**src/rtl/patbuf_pkg.sv**
```systemverilog
// Shared types and constants for the pattern-buffer serial loader.
// Used by patbuf_loader and patbuf_clkdiv.
package patbuf_pkg;

   localparam int unsigned ADDR_W         = 3;
   localparam int unsigned DATA_W_DEFAULT = 8;
   localparam int unsigned DIV_CNT_W      = 8;

   typedef enum logic [2:0] {
      IDLE,
      SETUP,
      SHIFT_LO,
      SHIFT_HI,
      WAIT,
      HOLD
   } state_e;

endpackage

```
**src/rtl/patbuf_clkdiv.sv**
```systemverilog
// Half-period tick generator for the pattern-buffer serial clock.
// Counts CLK_DIV system clocks per tick; the FSM restarts it on every state change.
module patbuf_clkdiv
   import patbuf_pkg::*;
#(
   parameter int unsigned CLK_DIV = 2
) (
   input  logic clk,
   input  logic rst,
   input  logic restart,
   output logic tick
);

   localparam logic [DIV_CNT_W-1:0] TERM = DIV_CNT_W'(CLK_DIV - 1);

   logic [DIV_CNT_W-1:0] cnt_q, cnt_d;

   always_comb begin
      tick  = (cnt_q == TERM);
      cnt_d = cnt_q + 1'b1;
      if (restart || tick) begin
         cnt_d = '0;
      end
   end

   always_ff @(posedge clk or posedge rst) begin
      if (rst) begin
         cnt_q <= '0;
      end else begin
         cnt_q <= cnt_d;
      end
   end

endmodule

```
**src/rtl/patbuf_loader.sv**
```systemverilog
// Host-to-pattern-buffer serial loader: shifts bytes MSB first over sclk/sin/ssel.
// Optional readback of sout into rsp_data is enabled by defining PATBUF_LOADER_READBACK_EN.
module patbuf_loader
   import patbuf_pkg::*;
#(
   parameter int unsigned CLK_DIV = 2,
   parameter int unsigned DATA_W  = DATA_W_DEFAULT
) (
   input  logic              clk,
   input  logic              rst,
   input  logic              req_valid,
   output logic              req_ready,
   input  logic [ADDR_W-1:0] req_addr,
   input  logic [DATA_W-1:0] req_data,
   input  logic              req_last,
   input  logic              abort,
   output logic              sclk,
   output logic              sin,
   output logic              ssel,
   output logic [ADDR_W-1:0] saddr,
   input  logic              sout,
   output logic              rsp_valid,
   output logic [DATA_W-1:0] rsp_data,
   output logic              busy
);

   localparam int unsigned       BIT_W    = (DATA_W > 1) ? $clog2(DATA_W) : 1;
   localparam logic [BIT_W-1:0]  LAST_BIT = BIT_W'(DATA_W - 1);

   state_e              state_q, state_d;
   logic [DATA_W-1:0]   tx_q, tx_d;
   logic [BIT_W-1:0]    bit_q, bit_d;
   logic                last_q, last_d;
   logic [ADDR_W-1:0]   saddr_q, saddr_d;
   logic                ready_q, ready_d;
   logic                hs;
   logic                tick;
   logic                restart;
   logic                sample;
   logic                byte_done;

   patbuf_clkdiv #(
      .CLK_DIV (CLK_DIV)
   ) u_clkdiv (
      .clk     (clk),
      .rst     (rst),
      .restart (restart),
      .tick    (tick)
   );

   always_comb begin
      hs        = req_valid && ready_q;
      state_d   = state_q;
      tx_d      = tx_q;
      bit_d     = bit_q;
      last_d    = last_q;
      saddr_d   = saddr_q;
      sample    = 1'b0;
      byte_done = 1'b0;

      unique case (state_q)
         IDLE: begin
            if (hs) begin
               state_d = SETUP;
               tx_d    = req_data;
               last_d  = req_last;
               saddr_d = req_addr;
               bit_d   = '0;
            end
         end
         SETUP: begin
            if (abort) begin
               state_d = HOLD;
            end else if (tick) begin
               state_d = SHIFT_LO;
            end
         end
         SHIFT_LO: begin
            if (abort) begin
               state_d = HOLD;
            end else if (tick) begin
               state_d = SHIFT_HI;
               sample  = 1'b1;
            end
         end
         SHIFT_HI: begin
            if (abort) begin
               state_d = HOLD;
            end else if (tick) begin
               tx_d = tx_q << 1;
               if (bit_q == LAST_BIT) begin
                  byte_done = 1'b1;
                  state_d   = last_q ? HOLD : WAIT;
               end else begin
                  bit_d   = bit_q + 1'b1;
                  state_d = SHIFT_LO;
               end
            end
         end
         WAIT: begin
            // abort wins over a simultaneous handshake; the offered byte is dropped
            if (abort) begin
               state_d = HOLD;
            end else if (hs) begin
               state_d = SHIFT_LO;
               tx_d    = req_data;
               last_d  = req_last;
               bit_d   = '0;
            end
         end
         HOLD: begin
            if (tick) begin
               state_d = IDLE;
            end
         end
         default: begin
            state_d = IDLE;
         end
      endcase

      restart = (state_d != state_q);
      ready_d = (state_d == IDLE) || (state_d == WAIT);
   end

   always_ff @(posedge clk or posedge rst) begin
      if (rst) begin
         state_q <= IDLE;
         tx_q    <= '0;
         bit_q   <= '0;
         last_q  <= 1'b0;
         saddr_q <= '0;
         ready_q <= 1'b0;
      end else begin
         state_q <= state_d;
         tx_q    <= tx_d;
         bit_q   <= bit_d;
         last_q  <= last_d;
         saddr_q <= saddr_d;
         ready_q <= ready_d;
      end
   end

   // abort pulls sclk low combinationally in the cycle it is seen
   assign sclk      = (state_q == SHIFT_HI) && !abort;
   assign sin       = ((state_q == SHIFT_LO) || (state_q == SHIFT_HI)) ? tx_q[DATA_W-1] : 1'b0;
   assign ssel      = (state_q != IDLE);
   assign busy      = (state_q != IDLE);
   assign saddr     = saddr_q;
   assign req_ready = ready_q;

`ifdef PATBUF_LOADER_READBACK_EN
   logic [DATA_W-1:0] rx_q, rx_d;
   logic [DATA_W-1:0] rsp_data_q, rsp_data_d;
   logic              rsp_valid_q, rsp_valid_d;

   always_comb begin
      rx_d        = rx_q;
      rsp_data_d  = rsp_data_q;
      rsp_valid_d = 1'b0;
      if (sample) begin
         rx_d = {rx_q[DATA_W-2:0], sout};
      end
      if (byte_done) begin
         rsp_valid_d = 1'b1;
         rsp_data_d  = rx_q;
      end
   end

   always_ff @(posedge clk or posedge rst) begin
      if (rst) begin
         rx_q        <= '0;
         rsp_data_q  <= '0;
         rsp_valid_q <= 1'b0;
      end else begin
         rx_q        <= rx_d;
         rsp_data_q  <= rsp_data_d;
         rsp_valid_q <= rsp_valid_d;
      end
   end

   assign rsp_valid = rsp_valid_q;
   assign rsp_data  = rsp_data_q;
`else
   logic unused_rb;

   assign unused_rb = ^{sout, sample, byte_done};
   assign rsp_valid = 1'b0;
   assign rsp_data  = '0;
`endif

endmodule
```
**config.mk**
```make
export PLATFORM = ihp-sg13g2
export DESIGN_NAME = patbuf_loader
export DESIGN_NICKNAME = d
export VERILOG_FILES = /design/src/rtl/patbuf_pkg.sv /design/src/rtl/patbuf_clkdiv.sv /design/src/rtl/patbuf_loader.sv
export SDC_FILE = /design/constraint.sdc
export NUM_CORES = 1
export LEC_CHECK = 0
export BUFFER_PORTS_ARGS = -buffer_cell sg13g2_buf_2
export CORE_MARGIN = 22
export CORE_UTILIZATION = 45
export CTS_BUF_LIST = sg13g2_buf_16
export CTS_CLUSTER_SIZE = 7
export DETAILED_ROUTE_END_ITERATION = 8
export GPL_ROUTABILITY_DRIVEN = 0
export HOLD_SLACK_MARGIN = 0.12
export PLACE_DENSITY = 0.69
export SYNTH_ARGS = -nofsm -noshare
export SYNTH_HDL_FRONTEND = slang
export SYNTH_SLANG_ARGS = --single-unit
```
**constraint.sdc**
```tcl
create_clock -name clk -period 1.7 [get_ports clk]
set_input_delay 0.17 -clock clk [delete_from_list [all_inputs] [get_ports clk]]
set_output_delay 0.17 -clock clk [all_outputs]
set_load 0.02 [all_outputs]
```
**ihp-sg13g2_excerpts/config.mk**
```make
# From ihp-sg13g2/config.mk (excerpt)
# A value set with ?= is a default, which the design's own settings replace.
export DONT_USE_CELLS += \
sg13g2_lgcp_1 \
sg13g2_sighold \
sg13g2_slgcp_1 \
sg13g2_dfrbp_2
export CORE_MARGIN ?= 17.5
export PLACE_DENSITY ?= 0.65
export MIN_ROUTING_LAYER    ?= Metal2
export MAX_ROUTING_LAYER    ?= Metal5
```
**ihp-sg13g2_excerpts/tech.lef**
```lef
# From ihp-sg13g2/lef/sg13g2_tech.lef (excerpt)
LAYER Metal1
  TYPE ROUTING ;
  DIRECTION HORIZONTAL ;
  PITCH 0.42 ;
  WIDTH 0.16 ;
END Metal1
LAYER Metal2
  TYPE ROUTING ;
  DIRECTION VERTICAL ;
  PITCH 0.48 ;
  WIDTH 0.20 ;
END Metal2
LAYER Metal3
  TYPE ROUTING ;
  DIRECTION HORIZONTAL ;
  PITCH 0.42 ;
  WIDTH 0.20 ;
END Metal3
LAYER Metal4
  TYPE ROUTING ;
  DIRECTION VERTICAL ;
  PITCH 0.48 ;
  WIDTH 0.20 ;
END Metal4
LAYER Metal5
  TYPE ROUTING ;
  DIRECTION HORIZONTAL ;
  PITCH 0.42 ;
  WIDTH 0.20 ;
END Metal5
# From ihp-sg13g2/lef/sg13g2_stdcell.lef (excerpt)
SITE CoreSite
  CLASS CORE ;
  SIZE 0.48 BY 3.78 ;
END CoreSite
```
**ihp-sg13g2_excerpts/setRC.tcl**
```tcl
# From ihp-sg13g2/setRC.tcl (excerpt)
# Resistance in kohm and capacitance in pF, per um of wire. Final timing uses extracted values instead.
set_layer_rc -layer Metal2 -resistance 2.53519E-03 -capacitance 1.69121E-04
set_layer_rc -layer Metal3 -resistance 1.54329E-03 -capacitance 1.82832E-04
set_layer_rc -layer Metal4 -resistance 6.31424E-04 -capacitance 1.66454E-04
set_layer_rc -layer Metal5 -resistance 6.84051E-04 -capacitance 8.57431E-05
set_wire_rc -signal -resistance 2.07259E-03 -capacitance 1.73072E-04
set_wire_rc -clock -resistance 2.48603E-03 -capacitance 1.44812E-04
```
**ihp-sg13g2_excerpts/cells.lib**
```liberty
/* Excerpt of the cell library that the flow read, with its values unchanged. Cells: for some kinds
   of gate, the type with the most total area after synthesis of run 1. Some cells of the worst
   setup path after synthesis of run 1 are included. Some of that path's arcs have their delay
   table, with only the index points near the path's slews and loads. Further tables are examples,
   with their first few index points only. Other cells, attributes and tables are omitted. */
/* ihp-sg13g2/lib/sg13g2_stdcell_typ_1p20V_25C.lib */
library (sg13g2_stdcell_typ_1p20V_25C) {
  delay_model : table_lookup;
  capacitive_load_unit (1,pf);
  leakage_power_unit : "1pW";
  time_unit : "1ns";
  voltage_unit : "1V";
  nom_temperature : 25;
  nom_voltage : 1.2;
  operating_conditions (sg13g2_stdcell_typ_1p20V_25C) {
    process : 1;
    temperature : 25;
    voltage : 1.2;
  }
  lu_table_template (TIMING_DELAY_7x7ds1) {
    variable_1 : input_net_transition;
    variable_2 : total_output_net_capacitance;
  }
  power_lut_template (passive_POWER_7x1ds1) {
    variable_1 : input_transition_time;
  }
  cell (sg13g2_a21oi_2) {
    area : 14.5152;
    pin (Y) {
      direction : "output";
      function : "!((A1*A2)+B1)";
      max_capacitance : 0.6;
      timing () {
        related_pin : "A2";
        timing_sense : negative_unate;
        timing_type : combinational;
        cell_fall (TIMING_DELAY_7x7ds1) {
          index_1 ("0.174, 0.3294, 0.6408");
          index_2 ("0.001, 0.0468");
          values ( \
            "0.0866366, 0.20758", \
            "0.11129, 0.26087", \
            "0.144108, 0.344108" \
          );
        }
      }
    }
    pin (A1) {
      direction : "input";
      capacitance : 0.00581304;
    }
    pin (A2) {
      direction : "input";
      capacitance : 0.00608028;
    }
    pin (B1) {
      direction : "input";
      capacitance : 0.00564011;
    }
  }
  cell (sg13g2_buf_1) {
    area : 7.2576;
    cell_leakage_power : 110.317;
    pin (X) {
      direction : "output";
      function : "A";
      max_capacitance : 0.3;
    }
    pin (A) {
      direction : "input";
      capacitance : 0.00226339;
    }
  }
  cell (sg13g2_buf_2) {
    area : 9.072;
    pin (X) {
      direction : "output";
      function : "A";
      max_capacitance : 0.6;
      timing () {
        related_pin : "A";
        timing_sense : positive_unate;
        timing_type : combinational;
        cell_rise (TIMING_DELAY_7x7ds1) {
          index_1 ("0.0186, 0.0966, 0.174");
          index_2 ("0.001, 0.0468");
          values ( \
            "0.0560683, 0.126202", \
            "0.0935084, 0.164723", \
            "0.117733, 0.190429" \
          );
        }
      }
    }
    pin (A) {
      direction : "input";
      capacitance : 0.00261926;
    }
  }
  cell (sg13g2_dfrbpq_1) {
    area : 48.9888;
    cell_leakage_power : 510.516;
    pin (Q) {
      direction : "output";
      function : "IQ";
      max_capacitance : 0.3;
      timing () {
        related_pin : "CLK";
        timing_sense : non_unate;
        timing_type : rising_edge;
        cell_rise (TIMING_DELAY_7x7ds1) {
          index_1 ("0.0186, 0.0966");
          index_2 ("0.001, 0.0234, 0.039");
          values ( \
            "0.156312, 0.221556, 0.264872", \
            "0.193883, 0.259702, 0.303134" \
          );
        }
      }
    }
    pin (CLK) {
      direction : "input";
      capacitance : 0.00276968;
      internal_power () {
        rise_power (passive_POWER_7x1ds1) {
          index_1 ("0.0186, 0.0966, 0.174");
          values ( \
            "0.0110468, 0.0106605, 0.0106869" \
          );
        }
      }
    }
    pin (D) {
      direction : "input";
      capacitance : 0.00141962;
    }
    pin (RESET_B) {
      direction : "input";
      capacitance : 0.00508666;
    }
    ff (IQ,IQN) {
      clear : "RESET_B'";
      clocked_on : "CLK";
      next_state : "D";
    }
  }
  cell (sg13g2_mux2_1) {
    area : 18.144;
    cell_leakage_power : 246.339;
    pin (X) {
      direction : "output";
      function : "(!S*A0)+(S*A1)";
      max_capacitance : 0.3;
    }
    pin (A0) {
      direction : "input";
      capacitance : 0.00278055;
    }
    pin (A1) {
      direction : "input";
      capacitance : 0.00288461;
    }
    pin (S) {
      direction : "input";
      capacitance : 0.00505031;
    }
  }
  cell (sg13g2_nand2_1) {
    area : 7.2576;
    cell_leakage_power : 81.2456;
    pin (Y) {
      direction : "output";
      function : "!(A*B)";
      max_capacitance : 0.3;
    }
    pin (A) {
      direction : "input";
      capacitance : 0.00288593;
    }
    pin (B) {
      direction : "input";
      capacitance : 0.00297812;
    }
  }
  cell (sg13g2_nand3b_1) {
    area : 12.7008;
    pin (Y) {
      direction : "output";
      function : "!(!A_N*B*C)";
      max_capacitance : 0.3;
      timing () {
        related_pin : "C";
        timing_sense : negative_unate;
        timing_type : combinational;
        cell_fall (TIMING_DELAY_7x7ds1) {
          index_1 ("0.0186, 0.0966, 0.174");
          index_2 ("0.001, 0.0234, 0.039");
          values ( \
            "0.0602347, 0.196311, 0.289526", \
            "0.0852217, 0.226951, 0.320666", \
            "0.10193, 0.253028, 0.347963" \
          );
        }
      }
    }
    pin (A_N) {
      direction : "input";
      capacitance : 0.00222256;
    }
    pin (B) {
      direction : "input";
      capacitance : 0.00297309;
    }
    pin (C) {
      direction : "input";
      capacitance : 0.00298984;
    }
  }
  cell (sg13g2_nor2_1) {
    area : 7.2576;
    cell_leakage_power : 82.9235;
    pin (Y) {
      direction : "output";
      function : "!(A+B)";
      max_capacitance : 0.3;
      timing () {
        related_pin : "B";
        timing_sense : negative_unate;
        timing_type : combinational;
        cell_rise (TIMING_DELAY_7x7ds1) {
          index_1 ("0.0186, 0.0966");
          index_2 ("0.0234, 0.039");
          values ( \
            "0.167884, 0.257977", \
            "0.203188, 0.293381" \
          );
        }
      }
    }
    pin (A) {
      direction : "input";
      capacitance : 0.00304068;
    }
    pin (B) {
      direction : "input";
      capacitance : 0.00291906;
    }
  }
}
```
# == Cells and area after synthesis of run 1, for the excerpt's cell types ==
# synth_cells_by_type
cell_type,n,area_um2
dfrbpq_1,27,1322.7
mux2_1,19,344.7
nor2_1,14,101.6
buf_1,12,87.1
nand2_1,11,79.8
nand3b_1,3,38.1
buf_2,3,27.2
a21oi_2,1,14.5
other types (22),58,596.9
all cells,148,2612.7

# == Slew, load and delay along the worst setup path after synthesis of run 1 ==
# Ideal clock, no wire load.
# synth_path_start
kind,flip-flop to flip-flop
launch_clock_arrival_ns,0.0000
# synth_path_arcs
cell_type,arc,edge_in_out,input_transition_ns,output_load_pF,cell_delay_ns,out_arrival_ns
dfrbpq_1,CLK->Q,rise->rise,0.0000,0.0027,0.1522,0.1522
buf_2,A->X,rise->rise,0.0235,0.0326,0.1069,0.2591
nand3b_1,C->Y,rise->fall,0.0766,0.0026,0.0887,0.3477
buf_2,A->X,fall->fall,0.0566,0.0409,0.1329,0.4806
nor2_1,B->Y,fall->rise,0.0739,0.0262,0.2089,0.6895
a21oi_2,A2->Y,rise->fall,0.2308,0.0086,0.1174,0.8070
buf_4,A->X,fall->fall,0.0881,0.0440,0.1260,0.9330
nor3_1,C->Y,fall->rise,0.0493,0.0023,0.0763,1.0093
nand2b_1,A_N->Y,rise->rise,0.0737,0.0014,0.0769,1.0861
# synth_capture
arrival_ns,1.0861
required_time_ns,1.5826
slack_ns,0.4965

==> results.toml, run 1 <==
[outcome]
status = "complete, no violations"

[floorplan]
die-area_mm2 = 0.01445
die-height_um = 120.2
initial_core_util_pct = 47.97
die_x_um = 120.2
rows = 19
tap_cells = 0
core_mm2 = 0.005447
io_pins = 34

[timing]
rsz0062_at_grt = "no"
tightest_slew_ps = 240.1
finalCritPeriodShare_pct = 76.58
setup_viol = 0
slew_violations = 0
fin_skew_ps = 1.793
drv_fanout = 0
fin_tns_setup_ps = 0
slew_headroom_pct = 90.42
final-hold-violation-count = 0
fin_crit_ps = 1302
clock.fmax_mhz = 768.1

[synthesis]
synth.distinct_cells = 30
syn_inst = 148
ys_ff_latch = 27
seq_area_frac_synth_pct = 50.63
synth_top_area_share_pct = 50.63
ys_warn_count = 1
syn_avg_cell_area_um2 = 17.65
ys_top_cells_by_area = "dfrbpq_1 (51%), mux2_1 (13%), nor2_1 (3.9%)"
synth_area_mm2 = 0.002613
synth_top_area_cell = "dfrbpq_1"

[global_routing]
grt_max_degree = 9
grt-ovfl-total = 0
grt_first_pass_wirelength_mm = 7.171
grt_antenna_before_repair = 0
grt_pass1_vias = 1142
grtUsageTotal_pct = 4.597

[clocking]
cts_setup_buffers = 0
cts_root_buffer = "buf_16"
cts_resized = 0
holdBufCountCts = 0
numCtsBuffers = 5
cts_buffer_depth = 2
cts.clk_slew.worst_paths_ps = 20
cts.sinks = 27
clk_latency_ps = 140
cts_tree = "built"
cts_max_level = 2

[critical_path]
worstSetupStartpointType = "flip-flop"
crit_required_ps = 1720
worstPathArrival_ps = 1320
cp_max_fo = 8
setup.worst_path.end_class = "flip-flop"
path_class = "reg2reg"

[power_and_ir_drop]
power_leakage_nw = 169.9
power_density_mw_per_mm2 = 870.0
ir_worst_vdd_mv = 6.643

[placed_design]
place_area_mm2 = 0.002823
port_buffers = 23
dp_hpwl_mm = 3.508

[cells_and_area]
final_common_cell = "dfrbpq_1"
drive_gt1_share_pct = 16.76
layout_common_cells = "dfrbpq_1 (27), buf_2 (23), mux2_1 (19)"
fin_nets = 197
postLayoutCellArea_mm2 = 0.003055
syn_to_final_growth_pct = 16.94
n_antenna_cell = 0

[min_path]
hp-class = "in2reg"

[route]
drt-vias-per-instance = 6.028
finalWirelength_mm = 4.511
wire_per_inst_um = 25.20
drt_iter0_markers = 62
drtPass1Iterations = 4
drc_errors = 0
vias = 1079
ant_nets = 0

[run]
maxCapViolations = 0
-- power breakdown --
group          switching (W)  total (W)  internal [W]
Combinational       0.000369   0.000714      0.000345
Sequential          0.000126    0.00133       0.00121
Clock               0.000182   0.000613      0.000430
Total               0.000677    0.00266       0.00198
-- metrics by stage --
| stage | worst slack [ps] | instances | hold WS [ps] | total power, W | util, % |
|---|---|---|---|---|---|
| finish | 398.1 | 179 | 223.1 | 0.002658 | 56.10 |
| global route | 287.4 | 179 | 216.1 | 0.002779 | 56.10 |
| CTS | 406.5 | 179 | 215.6 | 0.002675 | 56.10 |
| detailed placement | 422.0 | 173 | 303.1 | 0.002051 | 51.83 |
| global placement | 441.2 | 173 | 298.2 | 0.002018 | 51.83 |
| floorplan | 496.5 | 156 | 277.3 | 0.001861 | - |
-- logic make-up after synthesis --
family / count (synthesis) / share of synthesized area, %
AO/OA/AOI/OAI: 16 / 6.456
XOR/XNOR: 8 / 4.445
buffers and inverters: 24 / 6.597
flip-flops: 27 / 50.63
multiplexers: 19 / 13.19
other: 1 / 0.2778
AND/OR/NAND/NOR: 53 / 18.40
-- state kept, by name (all words and copies together) (netlist names) --
name,count
bit_q,3
last_q,1
req_ready,1
saddr,3
state_q,3
tx_q,8
u_clkdiv.cnt_q,8
-- Yosys cell counts --
cell type,instances
nor2b_1,3
nor4_2,1
tielo,1
nand3_1,3
nand4_1,2
nor3_1,4
nor2_1,14
dfrbpq_1,27
nand3b_1,3
mux2_1,19
buf_2,3
or3_1,1
and4_1,1
a22oi_1,2
buf_1,12
a21o_1,1
or2_1,3
a221oi_1,2
and3_1,1
o21ai_1,8
xor2_1,4
buf_4,1
xnor2_1,4
a21oi_1,2
and2_1,2
inv_1,8
a21oi_2,1
or4_1,1
nand2_1,11
nand2b_1,3
-- metal layers --
metal | track usage, % | share of wire [%] | vias to the layer above | routed length (um)
Metal5 | 0 | 0 | - | 0
Metal2 | 12.69 | 61 | 490 | 2769
Metal4 | 0 | 1.4 | 0 | 63
Metal1 | - | - | 568 | -
Metal3 | 6.499 | 37 | 21 | 1678
-- critical path, cell delays in order (launching register included) --
cell,delay [ps]
dfrbpq_1,240
nor2_1,170
and4_1,310
a21oi_2,90
buf_1,200
mux2_1,170
-- layout make-up --
type                    count  area [um2]
clock inverters             1       5.443
inverters                   8       43.55
fillers                   286        2391
repair buffers             33       281.2
clock buffers               5       226.8
multi-input cells          96        1110
flip-flops and latches     27        1323
tie cells                   9       65.32
-- worst paths after layout --
| check | start | end | slack, ps | cells past startpoint |
|---|---|---|---|---|
| worst max-delay path | state_q[1]$_DFF_PP0_ | tx_q[6]$_DFFE_PP0P_ | 400 | 5 |
| worst min-delay path | req_last | last_q$_DFFE_PP0P_ | 220 | 2 |
| worst max register to register | state_q[1]$_DFF_PP0_ | tx_q[6]$_DFFE_PP0P_ | 400 | 5 |
| worst min register to register | tx_q[0]$_DFFE_PP0P_ | tx_q[0]$_DFFE_PP0P_ | 310 | 2 |
| max in group asynchronous | rst | saddr[0]$_DFFE_PP0P_ | 950 | 4 |
| min in group asynchronous | rst | tx_q[4]$_DFFE_PP0P_ | 310 | 2 |
(Power assumes the default switching activity.)
==> inputs of run 2 (changes only) <==
- clock period: 1.7 -> 1.3 ns (I/O delays scaled with it)
==> run 2 against run 1 <==
Compared with the run above:
- register-to-register slack got worse by 310 ps
- critical path depth increased by 2
- utilization increased by 0.77 points
- first-iteration DRC count decreased by 47%
- die area unchanged
- clock skew increased by 0.70 ps
- count of clock-buffer cells in the layout unchanged
- sequential cell count unchanged
- wire length decreased by 3.4%
- via count decreased by 2.8%
- combinational power increased by 35%
- sequential power increased by 30%
- largest cell class unchanged
==> results.toml, run 2 (synthesis results as in run 1) <==
[min_path]
hp-class = "in2reg"

[cells_and_area]
layoutNonFillerInstCount = 184
top_regs = "tx_q: 8 flops, u_clkdiv.cnt_q: 8 flops"
postLayoutCellArea_mm2 = 0.003097
final_core_util_pct = 56.86
drive_gt1_share_pct = 17.93
fin_nets = 202
final_common_cell = "dfrbpq_1"
syn_to_final_growth_pct = 18.54
n_antenna_cell = 0
layout_common_cells = "dfrbpq_1 (27), buf_2 (26), mux2_1 (19)"

[clocking]
cts_root_buffer = "buf_16"
holdBufCountCts = 0
cts.clk_slew.worst_paths_ps = 20
cts_buffer_depth = 2
cts_max_level = 2
clk_latency_ps = 130
cts_tree = "built"
numCtsBuffers = 5
cts.sinks = 27

[critical_path]
cp_slowest_cell = "or4_1"
worst-path-buf-inv = 2
path_cells = "or4_1 > nor4_2 > buf_2 > buf_1 > nor3_1 > a221oi_1 > and3_1"
worstSetupStartpointType = "flip-flop"
worstPathArrival_ps = 1230
crit_required_ps = 1320
setup.worst_path.end_class = "flip-flop"
critical_path.top_delay_family = "simple AND/OR/NAND/NOR gates"
slowest_delay_ps = 210
path_class = "reg2reg"
cp_max_fo = 5

[placed_design]
port_buffers = 23
place_area_mm2 = 0.002856
dp_hpwl_mm = 3.442
post-place-cells = 177
dp_slack_ps = 56.78

[route]
drc_errors = 0
drtPass1Iterations = 4
vias = 1049
ant_nets = 0
finalWirelength_mm = 4.358
drt-vias-per-instance = 5.701
drt_iter0_markers = 33
wire_per_inst_um = 23.68

[floorplan]
io_pins = 34
initial_core_util_pct = 47.97
die-height_um = 120.2
rows = 19
core_mm2 = 0.005447
die-area_mm2 = 0.01445
tap_cells = 0
die_x_um = 120.2

[timing]
fin_skew_ps = 2.496
worst_slack_ps = 92.51
setup_viol = 0
finalCritPeriodShare_pct = 92.88
slew_headroom_pct = 91.22
slew_violations = 0
fin_crit_ps = 1207
drv_fanout = 0
clock.fmax_mhz = 828.2
tightest_slew_ps = 220.1
final-hold-violation-count = 0

[power_and_ir_drop]
power_density_mw_per_mm2 = 1126
comb_power_share_pct = 27.7
p_seq_share_pct = 49.6
power.internal_w = 0.002618
ir_worst_vdd_mv = 6.224
pwr-share-clk_pct = 22.7
swShare_pct = 24.90
p_sw_w = 0.0008681
power_leakage_nw = 165.9

[outcome]
status = "complete, no violations"

[global_routing]
grt_max_degree = 9
grtUsageTotal_pct = 4.323
grt_first_pass_wirelength_mm = 6.768
grt-ovfl-total = 0
grt_antenna_before_repair = 0
grt_pass1_vias = 1101

[run]
maxCapViolations = 0
==> run 2: final timing paths <==
path,from,cells past startpoint,end,slack (ps)
worst min-delay path,req_last,2,last_q$_DFFE_PP0P_,180
worst max-delay path,u_clkdiv.cnt_q[2]$_DFF_PP0_,7,req_ready$_DFF_PP0_,90
min in group asynchronous,rst,2,tx_q[3]$_DFFE_PP0P_,320
worst max register to register,u_clkdiv.cnt_q[2]$_DFF_PP0_,7,req_ready$_DFF_PP0_,90
worst min register to register,tx_q[0]$_DFFE_PP0P_,2,tx_q[0]$_DFFE_PP0P_,310
max in group asynchronous,rst,3,bit_q[0]$_DFFE_PP0P_,700
==> run 2: final cells by class <==
type                       instances  area (um2)
fill                             293        2350
clock inverter                     1       5.443
sequential                        27        1323
clock buffer                       5       226.8
timing repair buffer              38       323.0
multi-input combinational         96        1110
tie                                9       65.32
inverter                           8       43.55
==> run 2: power groups by stage <==
stage	Clock, W	Sequential [W]	Combinational (W)
final	0.000790	0.00173	0.000967
after global routing	0.000837	0.00176	0.00106
after CTS	0.000810	0.00173	0.000961
after detailed placement	0	0.00174	0.000954
after global placement	0	0.00173	0.000933
after floorplan	0	0.00172	0.000713
==> run 2: timing repair <==
| action | CTS | global route |
|---|---|---|
| endpoints found under the setup margin | 0 | 10 |
| resized for setup | 0 | 0 |
| setup buffers | 0 | 1 |
==> run 2: routing by layer <==
metal	wire, um	track usage, %	share of wire (%)	up-vias
Metal3	1646	6.322	38	10
Metal4	63	0	1.4	0
Metal2	2648	11.65	61	461
Metal5	0	0	0	-
Metal1	-	-	-	578
==> run 2: stage by stage <==
stage	setup TNS, ps	total power, W	hold slack, ps
final	0	0.003486	182.2
after global routing	-2.243	0.003653	177.0
after CTS	0	0.003505	174.6
after detailed placement	0	0.002693	297.3
after global placement	0	0.002661	296.5
after floorplan	0	0.002434	253.7
==> inputs of run 3 (changes only) <==
- PLACE_DENSITY: 0.69 -> 0.71
- clock period: 1.3 -> 1 ns (I/O delays scaled with it)
==> run 3 against run 2 <==
Compared with the run above:
- the run now ends with negative setup slack unresolved
- global-route usage rose by 0.53 points
- cell count grew 12%
- clock power grew 33%
- final area up 7.4%
- non-clock buffer count is 20 higher
- first-iteration DRC count rose by 82%
- sequential power rose by 29%
- setup slack got worse by 310 ps
- count of clock-buffer cells in the layout did not move
- utilization up 4.2 points
- critical path type unchanged
- largest cell class unchanged
- largest power group unchanged
==> results.toml, run 3 (synthesis results as in run 1) <==
[outcome]
status = "finished, violations left"
violations = "negative setup slack"

[clocking]
cts.sinks = 27
cts_root_buffer = "buf_16"
cts_buffer_depth = 2
clk_latency_ps = 140
numCtsBuffers = 5
cts_tree = "built"
cts.clk_slew.worst_paths_ps = 20
cts_max_level = 2
holdBufCountCts = 0

[critical_path]
crit_required_ps = 1020
endpoint = "req_ready$_DFF_PP0_"
cp_max_fo = 5
r2r_end = "req_ready$_DFF_PP0_"
worstSetupStartpointType = "flip-flop"
crit_path_start = "u_clkdiv.cnt_q[3]$_DFF_PP0_"
worstPathArrival_ps = 1240
rr_worst_depth = 7
r2r-start = "u_clkdiv.cnt_q[3]$_DFF_PP0_"
r2r_slack_ps = -220
path_class = "reg2reg"
setup.worst_path.end_class = "flip-flop"

[timing]
final-hold-violation-count = 0
clock.fmax_mhz = 821.4
fin_skew_ps = 0.5142
slew_headroom_pct = 91.13
drv_fanout = 0
slew_violations = 0
fin_crit_ps = 1217
fin_tns_setup_ps = -3737
worst_slack_ps = -217.4
tightest_slew_ps = 222.3
finalCritPeriodShare_pct = 121.7
rsz0062_at_grt = "yes"
setup_viol = 23

[power_and_ir_drop]
ir_worst_vdd_mv = 12.24
power_density_mw_per_mm2 = 1443
p_total_w = 0.004803
power_leakage_nw = 155.5

[cells_and_area]
layout_common_cells = "buf_2 (30), buf_1 (26), dfrbpq_1 (23)"
fin_nets = 222
n_antenna_cell = 0
drive_gt1_share_pct = 26.70
postLayoutCellArea_mm2 = 0.003328
top_regs = "tx_q: 8 flops, u_clkdiv.cnt_q: 8 flops"
syn_to_final_growth_pct = 27.36
final_common_cell = "buf_2"

[route]
drt_iter0_markers = 60
drtPass1Iterations = 5
wl_metal2_mm = 2.818
drt-vias-per-instance = 5.714
ant_nets = 0
vias = 1177
wire_per_inst_um = 23.99
finalWirelength_mm = 4.942
dr_wl_metal3_mm = 1.960
drc_errors = 0
route.metal4.wl_um = 159

[placed_design]
dp_slack_ps = -177.8
port_buffers = 23
dp_hpwl_mm = 3.731
place_area_mm2 = 0.002977

[floorplan]
tap_cells = 0
initial_core_util_pct = 47.97
io_pins = 34
core_mm2 = 0.005447
die_x_um = 120.2
rows = 19
die-area_mm2 = 0.01445
die-height_um = 120.2

[global_routing]
grt-ovfl-total = 0
grt_pass1_vias = 1224
grtUsageTotal_pct = 4.849
grt_max_degree = 9
grt_antenna_before_repair = 0
grt_first_pass_wirelength_mm = 7.596

[min_path]
min_path_cells = 2
hp-class = "in2reg"

[run]
maxCapViolations = 0
## run 3: cell types whose count changed in the layout (fill, tap and decap cells not counted), sizes merged
cell | previous run | this run
inv | 9 | 11
buf | 43 | 63
## run 3: area by class of cell
class,instances,area (um2)
multi-input combinational,96,1154
clock buffer,5,226.8
clock inverter,3,16.33
timing repair buffer,58,489.9
sequential,27,1330
inverter,8,45.36
fill,284,2119
tie,9,65.32
## run 3: what timing repair did
action | in CTS | in global routing
pin swaps | 4 | 6
endpoints found under the setup margin | 24 | 27
gates cloned | 0 | 0
setup buffers | 2 | 5
resized for setup | 10 | 7
## run 3: through the flow
stage	util [%]	hold WS (ps)	cells
6_report	61.09	157.7	206
5_1_grt	61.09	149.3	206
3_3_place_gp	54.66	292.1	191
2_1_floorplan	-	223.2	156
3_5_place_dp	54.66	294.4	191
4_1_cts	60.03	148.2	201
## run 3: how the worst min path moves through the flow
stage | start | slack, ps | endpoint
after CTS | req_addr[2] | 150 | saddr[2]$_DFFE_PP0P_
final | req_addr[0] | 160 | saddr[0]$_DFFE_PP0P_
after floorplan | abort | 220 | state_q[1]$_DFF_PP0_
after detailed placement | req_addr[2] | 290 | saddr[2]$_DFFE_PP0P_
after global routing | req_addr[0] | 150 | saddr[0]$_DFFE_PP0P_
after global placement | req_addr[0] | 290 | saddr[0]$_DFFE_PP0P_
## run 3: where the power goes
group	switching, W	internal, W
combinational	0.000767	0.000752
sequential	0.000181	0.00206
clock	0.000309	0.000737
## run 3: worst max-delay path, cell delays in order, from the launching register on
cell and delay [ps]:
dfrbpq_2 180, or4_1 210, nor4_2 140, buf_2 160
buf_1 100, a21o_1 110, nand3_1 100, and3_1 100
## run 3: layer usage
| metal | track usage (%) | share of wire, % |
|---|---|---|
| Metal3 | 7.330 | 40 |
| Metal4 | 0 | 3.2 |
| Metal5 | 0 | 0.10 |
| Metal2 | 12.75 | 57 |
